--- src/rtl/lcd4_stream_ctrl.sv ---
// HD44780-style 4-bit LCD controller: plays a fixed init sequence, then streams
// host bytes from a FIFO as two nibbles per byte, high nibble first.
module lcd4_stream_ctrl #(
  parameter int CLK_DIV = 64,
  parameter int E_WIDTH = 1,
  parameter int DEPTH   = 8
) (
  input  logic       clk,
  input  logic       rst_n,
  input  logic       in_valid,
  output logic       in_ready,
  input  logic       in_rs,
  input  logic [7:0] in_data,
  output logic [3:0] lcd_d,
  output logic       lcd_rs,
  output logic       lcd_e,
  output logic       init_done,
  output logic       busy
);

  localparam int AW = $clog2(DEPTH);

  typedef enum logic [1:0] {
    S_INIT = 2'd0,
    S_IDLE = 2'd1,
    S_LO   = 2'd2
  } state_t;

  state_t      r_state;
  state_t      w_state_nxt;
  logic [1:0]  r_idx;
  logic [1:0]  w_idx_nxt;

  logic [15:0] r_t;
  logic        w_slot_start;

  logic [8:0]  r_mem [DEPTH];
  logic [AW-1:0] r_wr_ptr;
  logic [AW-1:0] r_rd_ptr;
  logic [AW:0]   r_count;
  logic [8:0]  w_head;
  logic        w_push;
  logic        w_pop;
  logic        w_empty;

  logic        w_load;
  logic [3:0]  w_nib;
  logic        w_nib_rs;
  logic        w_init_last;

  logic [3:0]  r_d;
  logic        r_rs;
  logic        r_e;
  logic        r_loaded;
  logic        r_init_done;
  logic [3:0]  r_lo_nib;
  logic        r_lo_rs;

  assign w_slot_start = (r_t == 16'd0);
  assign w_empty      = (r_count == '0);
  assign w_head       = r_mem[r_rd_ptr];
  assign in_ready     = (r_count != (AW+1)'(DEPTH));
  assign w_push       = in_valid && in_ready;

  // Free-running slot timer; every state shares the same slot grid.
  always_ff @(posedge clk) begin
    if (!rst_n) begin
      r_t <= 16'd0;
    end else if (r_t == 16'(CLK_DIV - 1)) begin
      r_t <= 16'd0;
    end else begin
      r_t <= r_t + 16'd1;
    end
  end

  always_ff @(posedge clk) begin
    if (!rst_n) begin
      r_state <= S_INIT;
      r_idx   <= 2'd0;
    end else begin
      r_state <= w_state_nxt;
      r_idx   <= w_idx_nxt;
    end
  end

  // Only the count seen at slot start decides a pop, so a byte pushed in that
  // same cycle into an empty FIFO waits for the next slot.
  always_comb begin
    w_state_nxt = r_state;
    w_idx_nxt   = r_idx;
    w_pop       = 1'b0;
    w_load      = 1'b0;
    w_nib       = r_d;
    w_nib_rs    = r_rs;
    w_init_last = 1'b0;
    if (w_slot_start) begin
      case (r_state)
        S_INIT: begin
          w_load    = 1'b1;
          w_nib_rs  = 1'b0;
          w_idx_nxt = r_idx + 2'd1;
          case (r_idx)
            2'd0:    w_nib = 4'h3;
            2'd1:    w_nib = 4'h2;
            2'd2:    w_nib = 4'h0;
            default: w_nib = 4'hE;
          endcase
          if (r_idx == 2'd3) begin
            w_state_nxt = S_IDLE;
            w_init_last = 1'b1;
          end
        end
        S_IDLE: begin
          if (!w_empty) begin
            w_pop       = 1'b1;
            w_load      = 1'b1;
            w_nib       = w_head[7:4];
            w_nib_rs    = w_head[8];
            w_state_nxt = S_LO;
          end
        end
        S_LO: begin
          w_load      = 1'b1;
          w_nib       = r_lo_nib;
          w_nib_rs    = r_lo_rs;
          w_state_nxt = S_IDLE;
        end
        default: begin
          w_state_nxt = S_INIT;
          w_idx_nxt   = 2'd0;
        end
      endcase
    end
  end

  always_ff @(posedge clk) begin
    if (w_push) begin
      r_mem[r_wr_ptr] <= {in_rs, in_data};
    end
  end

  always_ff @(posedge clk) begin
    if (!rst_n) begin
      r_wr_ptr <= '0;
      r_rd_ptr <= '0;
      r_count  <= '0;
    end else begin
      if (w_push) begin
        r_wr_ptr <= r_wr_ptr + 1'b1;
      end
      if (w_pop) begin
        r_rd_ptr <= r_rd_ptr + 1'b1;
      end
      case ({w_push, w_pop})
        2'b10:   r_count <= r_count + 1'b1;
        2'b01:   r_count <= r_count - 1'b1;
        default: r_count <= r_count;
      endcase
    end
  end

  // E follows only slots that loaded a nibble; it spans t = 2 .. E_WIDTH+1.
  always_ff @(posedge clk) begin
    if (!rst_n) begin
      r_d         <= 4'h0;
      r_rs        <= 1'b0;
      r_e         <= 1'b0;
      r_loaded    <= 1'b0;
      r_init_done <= 1'b0;
      r_lo_nib    <= 4'h0;
      r_lo_rs     <= 1'b0;
    end else begin
      if (w_load) begin
        r_d  <= w_nib;
        r_rs <= w_nib_rs;
      end
      if (w_pop) begin
        r_lo_nib <= w_head[3:0];
        r_lo_rs  <= w_head[8];
      end
      if (w_slot_start) begin
        r_loaded <= w_load;
      end
      r_e <= r_loaded && (r_t >= 16'd1) && (r_t <= 16'(E_WIDTH));
      if (w_init_last) begin
        r_init_done <= 1'b1;
      end
    end
  end

  assign lcd_d     = r_d;
  assign lcd_rs    = r_rs;
  assign lcd_e     = r_e;
  assign init_done = r_init_done;
  assign busy      = (r_state != S_IDLE) || !w_empty || r_e;

endmodule

--- config.mk ---
export PLATFORM = asap7
export DESIGN_NAME = lcd4_stream_ctrl
export DESIGN_NICKNAME = d
export VERILOG_FILES = /design/src/rtl/lcd4_stream_ctrl.sv
export SDC_FILE = /design/constraint.sdc
export NUM_CORES = 1
export LEC_CHECK = 0
export BUFFER_PORTS_ARGS = -buffer_cell BUFx2_ASAP7_75t_R
export CORE_UTILIZATION = 55
export CORNER = BC
export DETAILED_ROUTE_END_ITERATION = 10
export PLACE_DENSITY = 0.74
export RECOVER_POWER = 25
export REMOVE_ABC_BUFFERS = 1
export SETUP_SLACK_MARGIN = 2.0
export SLEW_MARGIN = 40
export SYNTH_ARGS = -nofsm -noshare
export SYNTH_HDL_FRONTEND = slang
export SYNTH_SLANG_ARGS = --single-unit
--- constraint.sdc ---
# times in ps, capacitances in fF
create_clock -name clk -period 251 [get_ports clk]
set_clock_uncertainty 5 [all_clocks]
set_input_delay 0 -clock clk [delete_from_list [all_inputs] [get_ports clk]]
set_output_delay 0 -clock clk [all_outputs]
set_load 2 [all_outputs]
# After elaboration in Yosys (flattened, before gate mapping)
# Memories as Yosys holds them, arrays and structs flattened. A register that Yosys moved wholly into a read port is not among the register bits.
# Index checks and enable logic that the tools add are counted.
# word_totals
latch_bits,0
regBits,43
inputBits,12
mem_bits_rw,72
romBits,0
mem_count,1
word_cells,76
# mem_list
name,depth,word_bits,read_ports,rd_clocked_by_memory_dff,write_ports,line_no,source
r_mem,8,9,1,1,1,37,logic [8:0] r_mem [DEPTH];
# classes
magnitude_cmp,2
n_addsub,6
div,0
mux,22
n_bitwise,2
multipliers,0
eq_ne,12
reduce_logical,18
n_shift,0
# ops
cell,n
case mux 4 bit (3 select lines),2
adder 16 x 1 -> 16 bit (second input constant),1
equality test 16 x 6 -> 1 bit (second input constant),1
>= comparator 16 x 1 -> 1 bit (second input constant),1
<= comparator 16 x 1 -> 1 bit (second input constant),1
logical NOT 16 bit,1
2-to-1 mux 1 bit,10
equality test 2 bit (second input constant),4
case mux 4 bit (2 select lines),1
adder 3 x 1 -> 3 bit (second input constant),2
equality test 2 x 1 -> 1 bit (second input constant),3
2-to-1 mux 3 bit,2
case mux 2 bit (3 select lines),1
OR reduction 2 bit,3
adder 4 x 1 -> 4 bit (second input constant),1
logical NOT 2 bit,2
logical NOT 4 bit,1
2-to-1 mux 2 bit,2
2-to-1 mux 4 bit,1
!= test 2 bit (second input constant),2
!= test 4 bit (second input constant),1
case mux 2 bit (2 select lines),1
AND reduction 4 bit,1
subtractor 4 x 1 -> 4 bit (second input constant),1
other kinds (12),16

# Depth between registers and ports, before layout
# Gate-level depths: netlist of run 1.
# depth
depth_word,6
mapped_depth,9
mapped_depth_nobuf,8

# Worst setup path before layout of run 1
# No wires, ideal clock.
# synth_path
path_kind,register to register
from,reg r_count[2]
to,reg r_count[1]
path_stages_with_launch,9
slack_ps,18.0
n_path_buf,0
arrival_time_ps,217.9
setup_time_ps,10.1
synth_period_minus_slack_ps,233.0
cell_sequence,DFFHQNx1 AND4x1 OR3x1 OR4x1 INVx1 FAx1 INVx1 AO21x1 OA211x2
# synth_between
elab_chain_len,6
# synth_rtl
item,line_no,source
start: declaration,40,logic [AW:0] r_count;
start signal: assignment,155,2'b10: r_count <= r_count + 1'b1;
start signal: assignment,156,2'b01: r_count <= r_count - 1'b1;
start signal: assignment,157,default: r_count <= r_count;
logical NOT 4 bit,60,assign w_empty = (r_count == '0);
2-to-1 mux 1 bit,114,if (!w_empty) begin
2-to-1 mux 1 bit,97,case (r_state)
2-to-1 mux 1 bit,96,if (w_slot_start) begin
equality test 2 x 1 -> 1 bit / equality test 2 bit (equally long branches),154,"case ({w_push, w_pop})"
case mux 4 bit (2 select lines) / nonzero test 2 bit (equally long branches),n/a,
# Parallel ways exist; a longest one is shown, timed or not.
# A chain may end at the register's enable or synchronous reset.

# Final worst setup path of run 1
# layout_path
from,reg r_t[1]
to,reg r_count[2]
# layout_between
elab_chain_len,4
# layout_rtl
item,line_no,source
start: declaration,34,logic [15:0] r_t;
start signal: assignment,72,r_t <= r_t + 16'd1;
logical NOT 16 bit (*),59,assign w_slot_start = (r_t == 16'd0);
2-to-1 mux 1 bit (*),96,
equality test 2 x 1 -> 1 bit / equality test 2 bit (equally long branches),154,
case mux 4 bit (2 select lines) / nonzero test 2 bit (equally long branches),n/a,
# Every way passes the cells marked *; elsewhere a longest branch is shown, timed or not.

==> results of run 1 <==
[what timing repair did]
action                     4_1_cts  5_1_grt
hold endpoints to repair       102        0
setup buffers                    0        0
setup endpoints to repair        0        0
hold buffers                    52        0
gates resized for setup          0        0
[worst register-to-register path: cells and delay by family, from the launching register on]
kind,cells,stage delay [ps]
AOI/OAI and AO/OA,2,45
DFF,1,56
and+or+nand+nor,3,122
[layout make-up]
| type | count | area share |
|---|---|---|
| clock inverter | 6 | 0.005446 |
| tap | 88 | 0.02738 |
| clock buffer | 26 | 0.06068 |
| multi-input combinational | 417 | 0.4360 |
| inverter | 42 | 0.01960 |
| timing repair buffer | 101 | 0.08371 |
| sequential | 118 | 0.3672 |
[per-layer routing]
layer,global-route usage,vias up,part of all wire
M1,-,2280,-
M2,0.2247,3052,0.40
M3,0.1976,249,0.50
M4,0.03440,22,0.082
M5,0.02070,0,0.012
M6,0,0,0
M7,0,-,0
[worst max-delay path by stage]
| stage | from | endpoint | cells after the start |
|---|---|---|---|
| floorplan | flop | lcd_d[0] | 5 |
| global placement | r_count[1] | r_count[1] | 8 |
| detailed placement | r_count[1] | r_count[1] | 8 |
| CTS | r_t[1] | r_count[2] | 5 |
| global route | r_t[1] | r_count[2] | 5 |
| finish | r_t[1] | r_count[2] | 5 |
[state kept, by name (all words and copies together), names as in the netlist, 2 cells and up, named ones only]
register	cells
r_wr_ptr	3
r_lo_nib	4
r_count	4
lcd_d	4
r_idx	2
r_state	2
r_rd_ptr	3
r_mem	72
r_t	16
[stage by stage]
step / TNS, ps / power [mW]
after detailed placement: 0 / 1.482
after global routing: 0 / 2.534
after CTS: 0 / 2.477
final: 0 / 2.475
after global placement: 0 / 1.476
after floorplan: -212.1 / 1.422
[cell families after synthesis]
kind of cell,synth area share
buffers and inverters,0.06197
adders and majority gates,0.002544
AOI/OAI and AO/OA,0.2142
and+or+nand+nor,0.2744
DFF,0.4289
xor gates and xnor gates,0.01799
[layout by cell type (no fill, tap or decap), drive strengths merged]
cell type  Yosys  routed
AO33           5       5
OR4           12      12
NAND3          2       2
DFFHQN       118     118
XNOR2          3       3
INV           42      48
AO211          2       2
OA211         31      31
NAND2         69      69
FA             1       1
AOI221         1       1
OA21          33      33
AOI211         2       2
AND3          20      20
OAI21          7       7
NOR2          62      62
AOI21          4       4
AO221          3       3
AO21          77      77
AND2          30      30
OR5            3       3
AND5           3       3
BUF           41     127
OR3           15      15
OR2            6       6
AND4          20      20
XOR2           6       6
[Yosys cell counts (3+ instances only)]
| cell type | number | area [µm²] |
|---|---|---|
| AND2x2 | 29 | 2.537 |
| AND3x1 | 20 | 1.750 |
| AND4x1 | 20 | 2.041 |
| AND5x1 | 3 | 0.3499 |
| AO21x1 | 77 | 6.736 |
| AO221x1 | 3 | 0.4374 |
| AO33x2 | 5 | 0.7290 |
| AOI21x1 | 4 | 0.4666 |
| BUFx2 | 37 | 2.697 |
| DFFHQNx1 | 118 | 34.41 |
| INVx1 | 42 | 1.837 |
| NAND2x1 | 69 | 6.036 |
| NOR2x1 | 62 | 5.424 |
| OA211x2 | 31 | 3.616 |
| OA21x2 | 33 | 3.368 |
| OAI21x1 | 7 | 0.8165 |
| OR2x2 | 6 | 0.5249 |
| OR3x1 | 15 | 1.312 |
| OR4x1 | 12 | 1.225 |
| OR5x1 | 3 | 0.3499 |
| XNOR2x2 | 3 | 0.4811 |
| XOR2x2 | 6 | 0.9623 |
[report_power, final]
group | switching [mW] | total (mW) | internal, mW
Clock | 0.322 | 0.975 | 0.653
Combinational | 0.178 | 0.455 | 0.277
Sequential | 0.104 | 1.04 | 0.940
Total | 0.605 | 2.47 | 1.87
==> results.md, run 1 <==
- Via count: 5603
- Placed insts: 714
- Leakage: 62.88 nW
- CTS H-tree depth: 4
- GP Congestion: 0.5344
- Final wirelength: 1512 µm
- M4 wire length: 124 µm
- Final Core Density: 0.6550
- DRT Pass-1 Iters: 3
- CP Cell Sequence: AND5x1 > AND5x1 > AOI211x1 > OR3x1 > AOI21x1
- Worst-case reg-to-reg path depth: 5
- First-pass GRT wire length: 2466 µm
- Vias per cell: 7.021
- Initial core utilization: 0.5608
- DRT iter0 DRCs: 130
- Reg-to-Reg Start: r_t[1]
- Final ANT Viol Nets: 0
- Fmax: 4.151 GHz
- ANT cells: 0
- GRT Total Usage: 0.09813
- Final setup viols: 0
- Crit path kind: flop to flop
- Ys flop type: DFFHQNx1
- Post-DP Area: 83.78 µm²
- PD cells: 26410 mW/mm²
- RR Endpoint: r_count[2]
- Clk sinks: 118
- Status: complete, no violations
- Post-layout min period: 240.9 ps
- Multi-input gate area: 40.85 µm²
- Unrepaired setup endpoints after global routing: false
- Startpoint Class: flop
- Post-route insts no fill: 798
- Count of maximum capacitance violations: 0
- Layout area overhead: 16.79%
- Data arrival time of the worst path: 285 ps
- Yosys warns: 1
- R2R Setup Slk: 10 ps
- Hold Path Depth: 6
- CP Capture Type: flop
- Largest net degree at the start of global routing: 23
- DRC: 0
- Share of layout cells above drive strength 1: 0.3507
- Place WS: 13.14 ps
- Synthesized flop and latch total: 118
- Critical hold path startpoint: in_data[2]
- Overall die height: 14.08 µm
- Slack of the critical path: 10.08 ps
- HPWL Detailed: 949.2 µm
- GR Overflow Total: 0
- Most used cell, CP: AND5x1
- Slowest stage cell, crit path: AND5x1
- Root Driver: BUFx4
- M3 WL: 759 µm
- Nets: 710
- IO buf count: 20
- Maximum vdd drop: 0.006607 V
- Ys async rst share: 0
- Fin area: 93.71 µm²
- Num rows: 44
- Die width: 14.08 µm
- Die area: 198.2 µm²
- Crit-path max FO: 12
- Hold crit path type: primary input to flop
- CTS tree: done
- Worst-skew pair later-pin latency: 63 ps
- WL M2: 609 µm
- Critical Path Max Stage Delay: 59 ps
- Slew Limit Fails: 0
- WL/cell: 1.895 µm
- Fill count: 692
- Core area: 143.1 µm²
- Seq/Total Area, Yosys: 0.4289
- Clock transition at path regs: 12 ps
- CTS Buffer Depth: 2
- Worst hold margin: 1.908 ps
- Yosys cell types: 31
- Worst path top cell family by delay: simple AND/OR/NAND/NOR gates
- FF+latch area: 34.41 µm²
- Cells after synthesis: 618
- Io pins: 21
- Crit path buf inv count: 0
- Vias in the first global route: 5241
- Max-slew headroom: 0.7511
- Hold path endpoint: r_mem[0][2]
- WP data required: 295 ps
- Syn Area/Cell: 0.1298 µm²
- CTS Buf Count: 17
- Ratio of final minimum period to clock period: 0.9599
- Endpoints failing hold: 0
- Synthesized area: 80.23 µm²
- Worst-Margin Slew: 79.63 ps
No activity file was read; power rests on OpenSTA's default activity.
==> inputs of run 2 (changes only) <==
==> constraint.sdc (replaced) <==
# times in ps, capacitances in fF
create_clock -name clk -period 250 [get_ports clk]
set_clock_uncertainty 5 [all_clocks]
set_input_delay 0 -clock clk [delete_from_list [all_inputs] [get_ports clk]]
set_output_delay 0 -clock clk [all_outputs]
set_load 2 [all_outputs]
==> results.md, run 2 (same netlist as run 1, synthesis figures left out) <==
- Status: complete, no violations
- Worst-skew pair later-pin latency: 62 ps (about the same)
- Num rows: 44 (unchanged)
- DRT iter0 DRCs: 99 (-24%)
- Max FFs per register: 72 (unchanged)
- Final Core Density: 0.6539 (-0.001121)
- Fin area: 93.55 µm² (-0.17%)
- Data arrival time of the worst path: 293 ps (+8 ps)
- Biggest regs: r_mem (72), r_t (16)
- First-pass GRT wire length: 2401 µm (-2.6%)
- Initial core utilization: 0.5608 (unchanged)
- Crit path kind: flop to flop
- Place WS: 7.905 ps (-5.232 ps)
- Post-DP Area: 83.81 µm² (about the same)
- Io pins: 21 (unchanged)
- Final ANT Viol Nets: 0 (unchanged)
- Hold Path Depth: 6 (unchanged)
- Worst setup startpoint: r_count[1]
- Final Power: 2.456 mW (-0.76%)
- Nets: 711 (+0.14%)
- Root Driver: BUFx4
- Layout area overhead: 16.59%
- CP Cell Sequence: AND4x1 > OR3x1 > OR4x1 > INVx1 > FAx1 > INVx1 > AO21x1 > OA211x2
- HPWL Detailed: 954.2 µm (+0.53%)
- FF+latch area: 34.41 µm² (unchanged)
- Vias in the first global route: 5066 (-3.3%)
- Fill count: 687 (-0.72%)
- Critical hold path startpoint: in_data[5]
- PD cells: 26250 mW/mm² (-0.59%)
- Largest reg by FF count: r_mem
- Unrepaired setup endpoints after global routing: false
- Crit-path max FO: 4 (-8)
- Leakage: 62.69 nW (-0.29%)
- Setup TNS: 0 ps (unchanged)
- Clock transition at path regs: 11 ps (about the same)
- Multi-input gate area: 40.85 µm² (unchanged)
- M3 WL: 719 µm (-5.3%)
- Die area: 198.2 µm² (unchanged)
- M4 wire length: 139 µm (+12%)
- Final wirelength: 1483 µm (-1.9%)
- Hold crit path type: primary input to flop
- Final setup viols: 0 (unchanged)
- CTS Buffer Depth: 2 (unchanged)
- Clk sinks: 118 (unchanged)
- Endpoints failing hold: 0 (unchanged)
- Most frequent cells in the layout: DFFHQNx1, BUFx2, AO21x1
- Worst-Margin Slew: 72.87 ps (-6.758 ps)
- DRC: 0 (unchanged)
- GR Overflow Total: 0 (unchanged)
- Post-layout min period: 236.8 ps (-4.084 ps)
- Ratio of final minimum period to clock period: 0.9474 (-0.01250)
- WL M2: 603 µm (-0.99%)
- Max layer used: M5
- Worst-case reg-to-reg path depth: 8 (+3)
- GRT Total Usage: 0.09591 (-0.002226)
- Critical Path Max Stage Delay: 47 ps (-12 ps)
- Vias per cell: 7.054 (+0.46%)
- Largest net degree at the start of global routing: 23 (unchanged)
- Slowest stage cell, crit path: DFFHQNx1
- Slack of the critical path: 13.16 ps (+3.084 ps)
- Reg-to-Reg Start: r_count[1]
- CTS H-tree depth: 4 (unchanged)
- Post_cts resized: 0 (unchanged)
- CTS Buf Count: 17 (unchanged)
- DRT Pass-1 Iters: 4 (+1)
- RR Endpoint: r_count[1]
- Core area: 143.1 µm² (unchanged)
- ANT cells: 0 (unchanged)
- Overall die height: 14.08 µm (unchanged)
- CTS tree: done
- GP Congestion: 0.5389 (+0.84%)
- Share of layout cells above drive strength 1: 0.3507 (unchanged)
- Count of maximum capacitance violations: 0 (unchanged)
- Maximum vdd drop: 0.007457 V (+13%)
- Most common cell after layout, fill and taps aside: DFFHQNx1
- Most used cell, CP: INVx1
- CP Capture Type: flop
- Slew Limit Fails: 0 (unchanged)
- Fmax: 4.222 GHz (+1.7%)
- Max-slew headroom: 0.7723 (+0.02112)
- Via count: 5629 (+0.46%)
- Die width: 14.08 µm (unchanged)
- WL/cell: 1.858 µm (-1.9%)
- Cts hold-fix bufs: 52 (unchanged)
- Startpoint Class: flop
- Hold path endpoint: r_mem[5][5]
- IO buf count: 20 (unchanged)
- R2R Setup Slk: 13 ps (+3 ps)
- WP data required: 306 ps (+11 ps)
- Setup Buffers After CTS: 0 (unchanged)
-- run 2: cell types whose count changed in the layout (fill, tap and decap cells not counted), sizes merged --
cell and change:
BUF +3, INV -3
-- run 2: how the worst max path moves through the flow --
stage               cells past startpoint    endpoint
floorplan                               5    lcd_d[0]
global placement                        8  r_count[1]
detailed placement                      8  r_count[1]
CTS                                     8  r_count[1]
global route                            8  r_count[1]
finish                                  8  r_count[1]
-- run 2: where the power goes --
part | total [mW] | leakage, nW | switching (mW) | internal, mW
Sequential | 1.05 | 17.6 | 0.105 | 0.944
Combinational | 0.455 | 39.4 | 0.176 | 0.279
Clock | 0.952 | 5.67 | 0.299 | 0.653
-- run 2: metrics by stage --
| step | std cells | hold slack (ps) |
|---|---|---|
| final | 798 | 3.390 |
| after global routing | 798 | 2.494 |
| after CTS | 798 | 2.295 |
| after detailed placement | 715 | 19.92 |
| after global placement | 715 | 19.47 |
| after floorplan | 577 | -5.538 |
-- run 2: layout make-up --
class / count / share of cell area
Clock buffer: 28 / 0.06188
Multi-Input combinational cell: 417 / 0.4367
Inverter: 42 / 0.01964
Timing Repair Buffer: 102 / 0.08416
Sequential cell: 118 / 0.3678
Tap cell: 88 / 0.02743
Clock inverter: 3 / 0.002338
-- run 2: worst max-delay path, delay by kind of cell, from the launching register on --
family                     cells  cell delay, ps
buffers and inverters          2              21
and+or+nand+nor                3              87
DFF                            1              47
AOI/OAI and AO/OA              2              41
adders and majority gates      1              34
-- run 2: per-layer routing --
layer	track usage	vias up
M1	-	2281
M2	0.2250	3016
M3	0.1902	312
M4	0.03035	20
M5	0.02196	0
M6	0	0
M7	0	-
==> inputs of run 3 (changes only) <==
--- a/config.mk
+++ b/config.mk
@@ -6,10 +6,9 @@
 export NUM_CORES = 1
 export LEC_CHECK = 0
 export BUFFER_PORTS_ARGS = -buffer_cell BUFx2_ASAP7_75t_R
-export CORE_UTILIZATION = 55
+export CORE_UTILIZATION = 25
 export CORNER = BC
 export DETAILED_ROUTE_END_ITERATION = 10
-export PLACE_DENSITY = 0.74
 export RECOVER_POWER = 25
 export REMOVE_ABC_BUFFERS = 1
 export SETUP_SLACK_MARGIN = 2.0
==> results.md, run 3 (same netlist as run 1, synthesis figures left out) <==
- Worst-case reg-to-reg path depth: 8 (unchanged)
- Final setup viols: 0 (unchanged)
- Crit path kind: flop to flop
- Worst setup startpoint: r_t[4]
- Max-slew headroom: 0.7677 (-0.004591)
- Num rows: 66 (+50%)
- RR Endpoint: r_count[1]
- M3 WL: 706 µm (-1.8%)
- Most frequent cells in the layout: DFFHQNx1, BUFx2, AO21x1
- CTS H-tree depth: 4 (unchanged)
- R2R Setup Slk: 19 ps (+6 ps)
- DRC: 0 (unchanged)
- Final Core Density: 0.2958 (-0.3581)
- Worst-skew pair later-pin latency: 61 ps (about the same)
- Unrepaired setup endpoints after global routing: false
- Critical hold path startpoint: in_valid
- CTS Buffer Depth: 2 (unchanged)
- Fin area: 94.20 µm² (+0.70%)
- Data arrival time of the worst path: 282 ps (-10 ps)
- ANT cells: 0 (unchanged)
- Status: complete, no violations
- Hold path endpoint: r_wr_ptr[2]
- Nets: 715 (+0.56%)
- Post-layout min period: 230.9 ps (-5.910 ps)
- Worst hold margin: 1.601 ps (-1.789 ps)
- PD cells: 24700 mW/mm² (-5.9%)
- CP Capture Type: flop
- Layout area overhead: 17.41%
- Ratio of final minimum period to clock period: 0.9237 (-0.02364)
- Most common cell after layout, fill and taps aside: DFFHQNx1
- Vias per cell: 6.519 (-7.6%)
- Crit-path max FO: 6 (+2)
- Io pins: 21 (unchanged)
- Core area: 318.5 µm² (+120%)
- Largest reg by FF count: r_mem
- Share of layout cells above drive strength 1: 0.3543 (+0.003638)
- Max FFs per register: 72 (unchanged)
- Hold Path Depth: 5 (-1)
- Via count: 5515 (-2.0%)
- Fill count: 1456 (+110%)
- Final ANT Viol Nets: 0 (unchanged)
- Fmax: 4.330 GHz (+2.6%)
- HPWL Detailed: 1008 µm (+5.6%)
- Die area: 396.6 µm² (+100%)
- GR Overflow Total: 0 (unchanged)
- CTS tree: done
- DRT Pass-1 Iters: 4 (unchanged)
- Root Driver: BUFx4
- Overall die height: 19.91 µm (+41%)
- Initial core utilization: 0.2519 (-0.3089)
- GRT Total Usage: 0.04913 (-0.04678)
- Startpoint Class: flop
- Worst-Margin Slew: 74.34 ps (+1.469 ps)
- Place WS: 16.65 ps (+8.749 ps)
- Post_cts resized: 0 (unchanged)
- Clock transition at path regs: 11 ps (about the same)
- Maximum vdd drop: 0.005578 V (-25%)
- Vias in the first global route: 5055 (-0.22%)
- Slew Limit Fails: 0 (unchanged)
- WP data required: 301 ps (-5 ps)
- Count of maximum capacitance violations: 0 (unchanged)
- Slack of the critical path: 19.07 ps (+5.910 ps)
- CTS Buf Count: 17 (unchanged)
- WL M2: 705 µm (+17%)
- Hold crit path type: primary input to flop
- IO buf count: 20 (unchanged)
- Die width: 19.91 µm (+41%)
- Reg-to-Reg Start: r_t[4]
- Post-DP Area: 85.38 µm² (+1.9%)
- Largest net degree at the start of global routing: 23 (unchanged)
- First-pass GRT wire length: 2458 µm (+2.4%)
- Final wirelength: 1534 µm (+3.4%)
- DRT iter0 DRCs: 113 (+14%)
- Clk sinks: 118 (unchanged)
- Leakage: 61.85 nW (-1.3%)
- Endpoints failing hold: 0 (unchanged)
- GP Congestion: 0.5334 (-1.0%)
- M4 wire length: 98 µm (-29%)
- Biggest regs: r_mem (72), r_t (16)
- WL/cell: 1.813 µm (-2.4%)
## run 3: power breakdown
part / internal [mW] / switching (mW)
clock network: 0.525 / 0.303
logic: 0.278 / 0.175
registers: 0.944 / 0.101
total: 1.75 / 0.579
## run 3: layout make-up
| class | count | area (µm²) | share of cell area |
|---|---|---|---|
| clock buffer | 26 | 4.709 | 0.04999 |
| clock inverter | 5 | 0.4228 | 0.004488 |
| inverter | 42 | 1.837 | 0.01950 |
| multi-input combinational | 417 | 40.85 | 0.4337 |
| sequential | 118 | 34.41 | 0.3653 |
| tap | 132 | 3.849 | 0.04086 |
| timing repair buffer | 106 | 8.121 | 0.08621 |
## run 3: worst max-delay path, cell delays in order (launching register included)
cell and delay (ps):
DFFHQNx1 50, AND4x1 27, NAND2x1 13, OR4x1 34
INVx1 13, FAx1 35, INVx1 8, AO21x1 16
OA211x2 25
## run 3: what timing repair did
item                                   4_1_cts  5_1_grt
endpoints found under the hold margin      102        0
hold buffers                                52        0
setup buffers                                0        0
## run 3: worst max path at each step
stage	endpoint	depth (start not counted)
3_3_place_gp	r_count[1]	8
4_1_cts	r_count[1]	8
2_1_floorplan	lcd_d[0]	5
6_report	r_count[1]	8
5_1_grt	r_count[1]	8
3_5_place_dp	r_count[1]	8
## run 3: metal layers
metal,part of all wire,GRT usage,vias to the layer above
M1,-,-,2289
M2,0.46,0.1223,3001
M3,0.46,0.09141,204
M4,0.064,0.01507,21
M5,0.015,0.01115,0
M6,0,0,0
M7,0,0,-
## run 3: through the flow
step / TNS, ps / cells / total power [mW]
2_1_floorplan: -221.1 / 577 / 1.427
3_3_place_gp: 0 / 763 / 1.490
3_5_place_dp: 0 / 763 / 1.490
4_1_cts: 0 / 846 / 2.338
5_1_grt: 0 / 846 / 2.392
6_report: 0 / 846 / 2.327
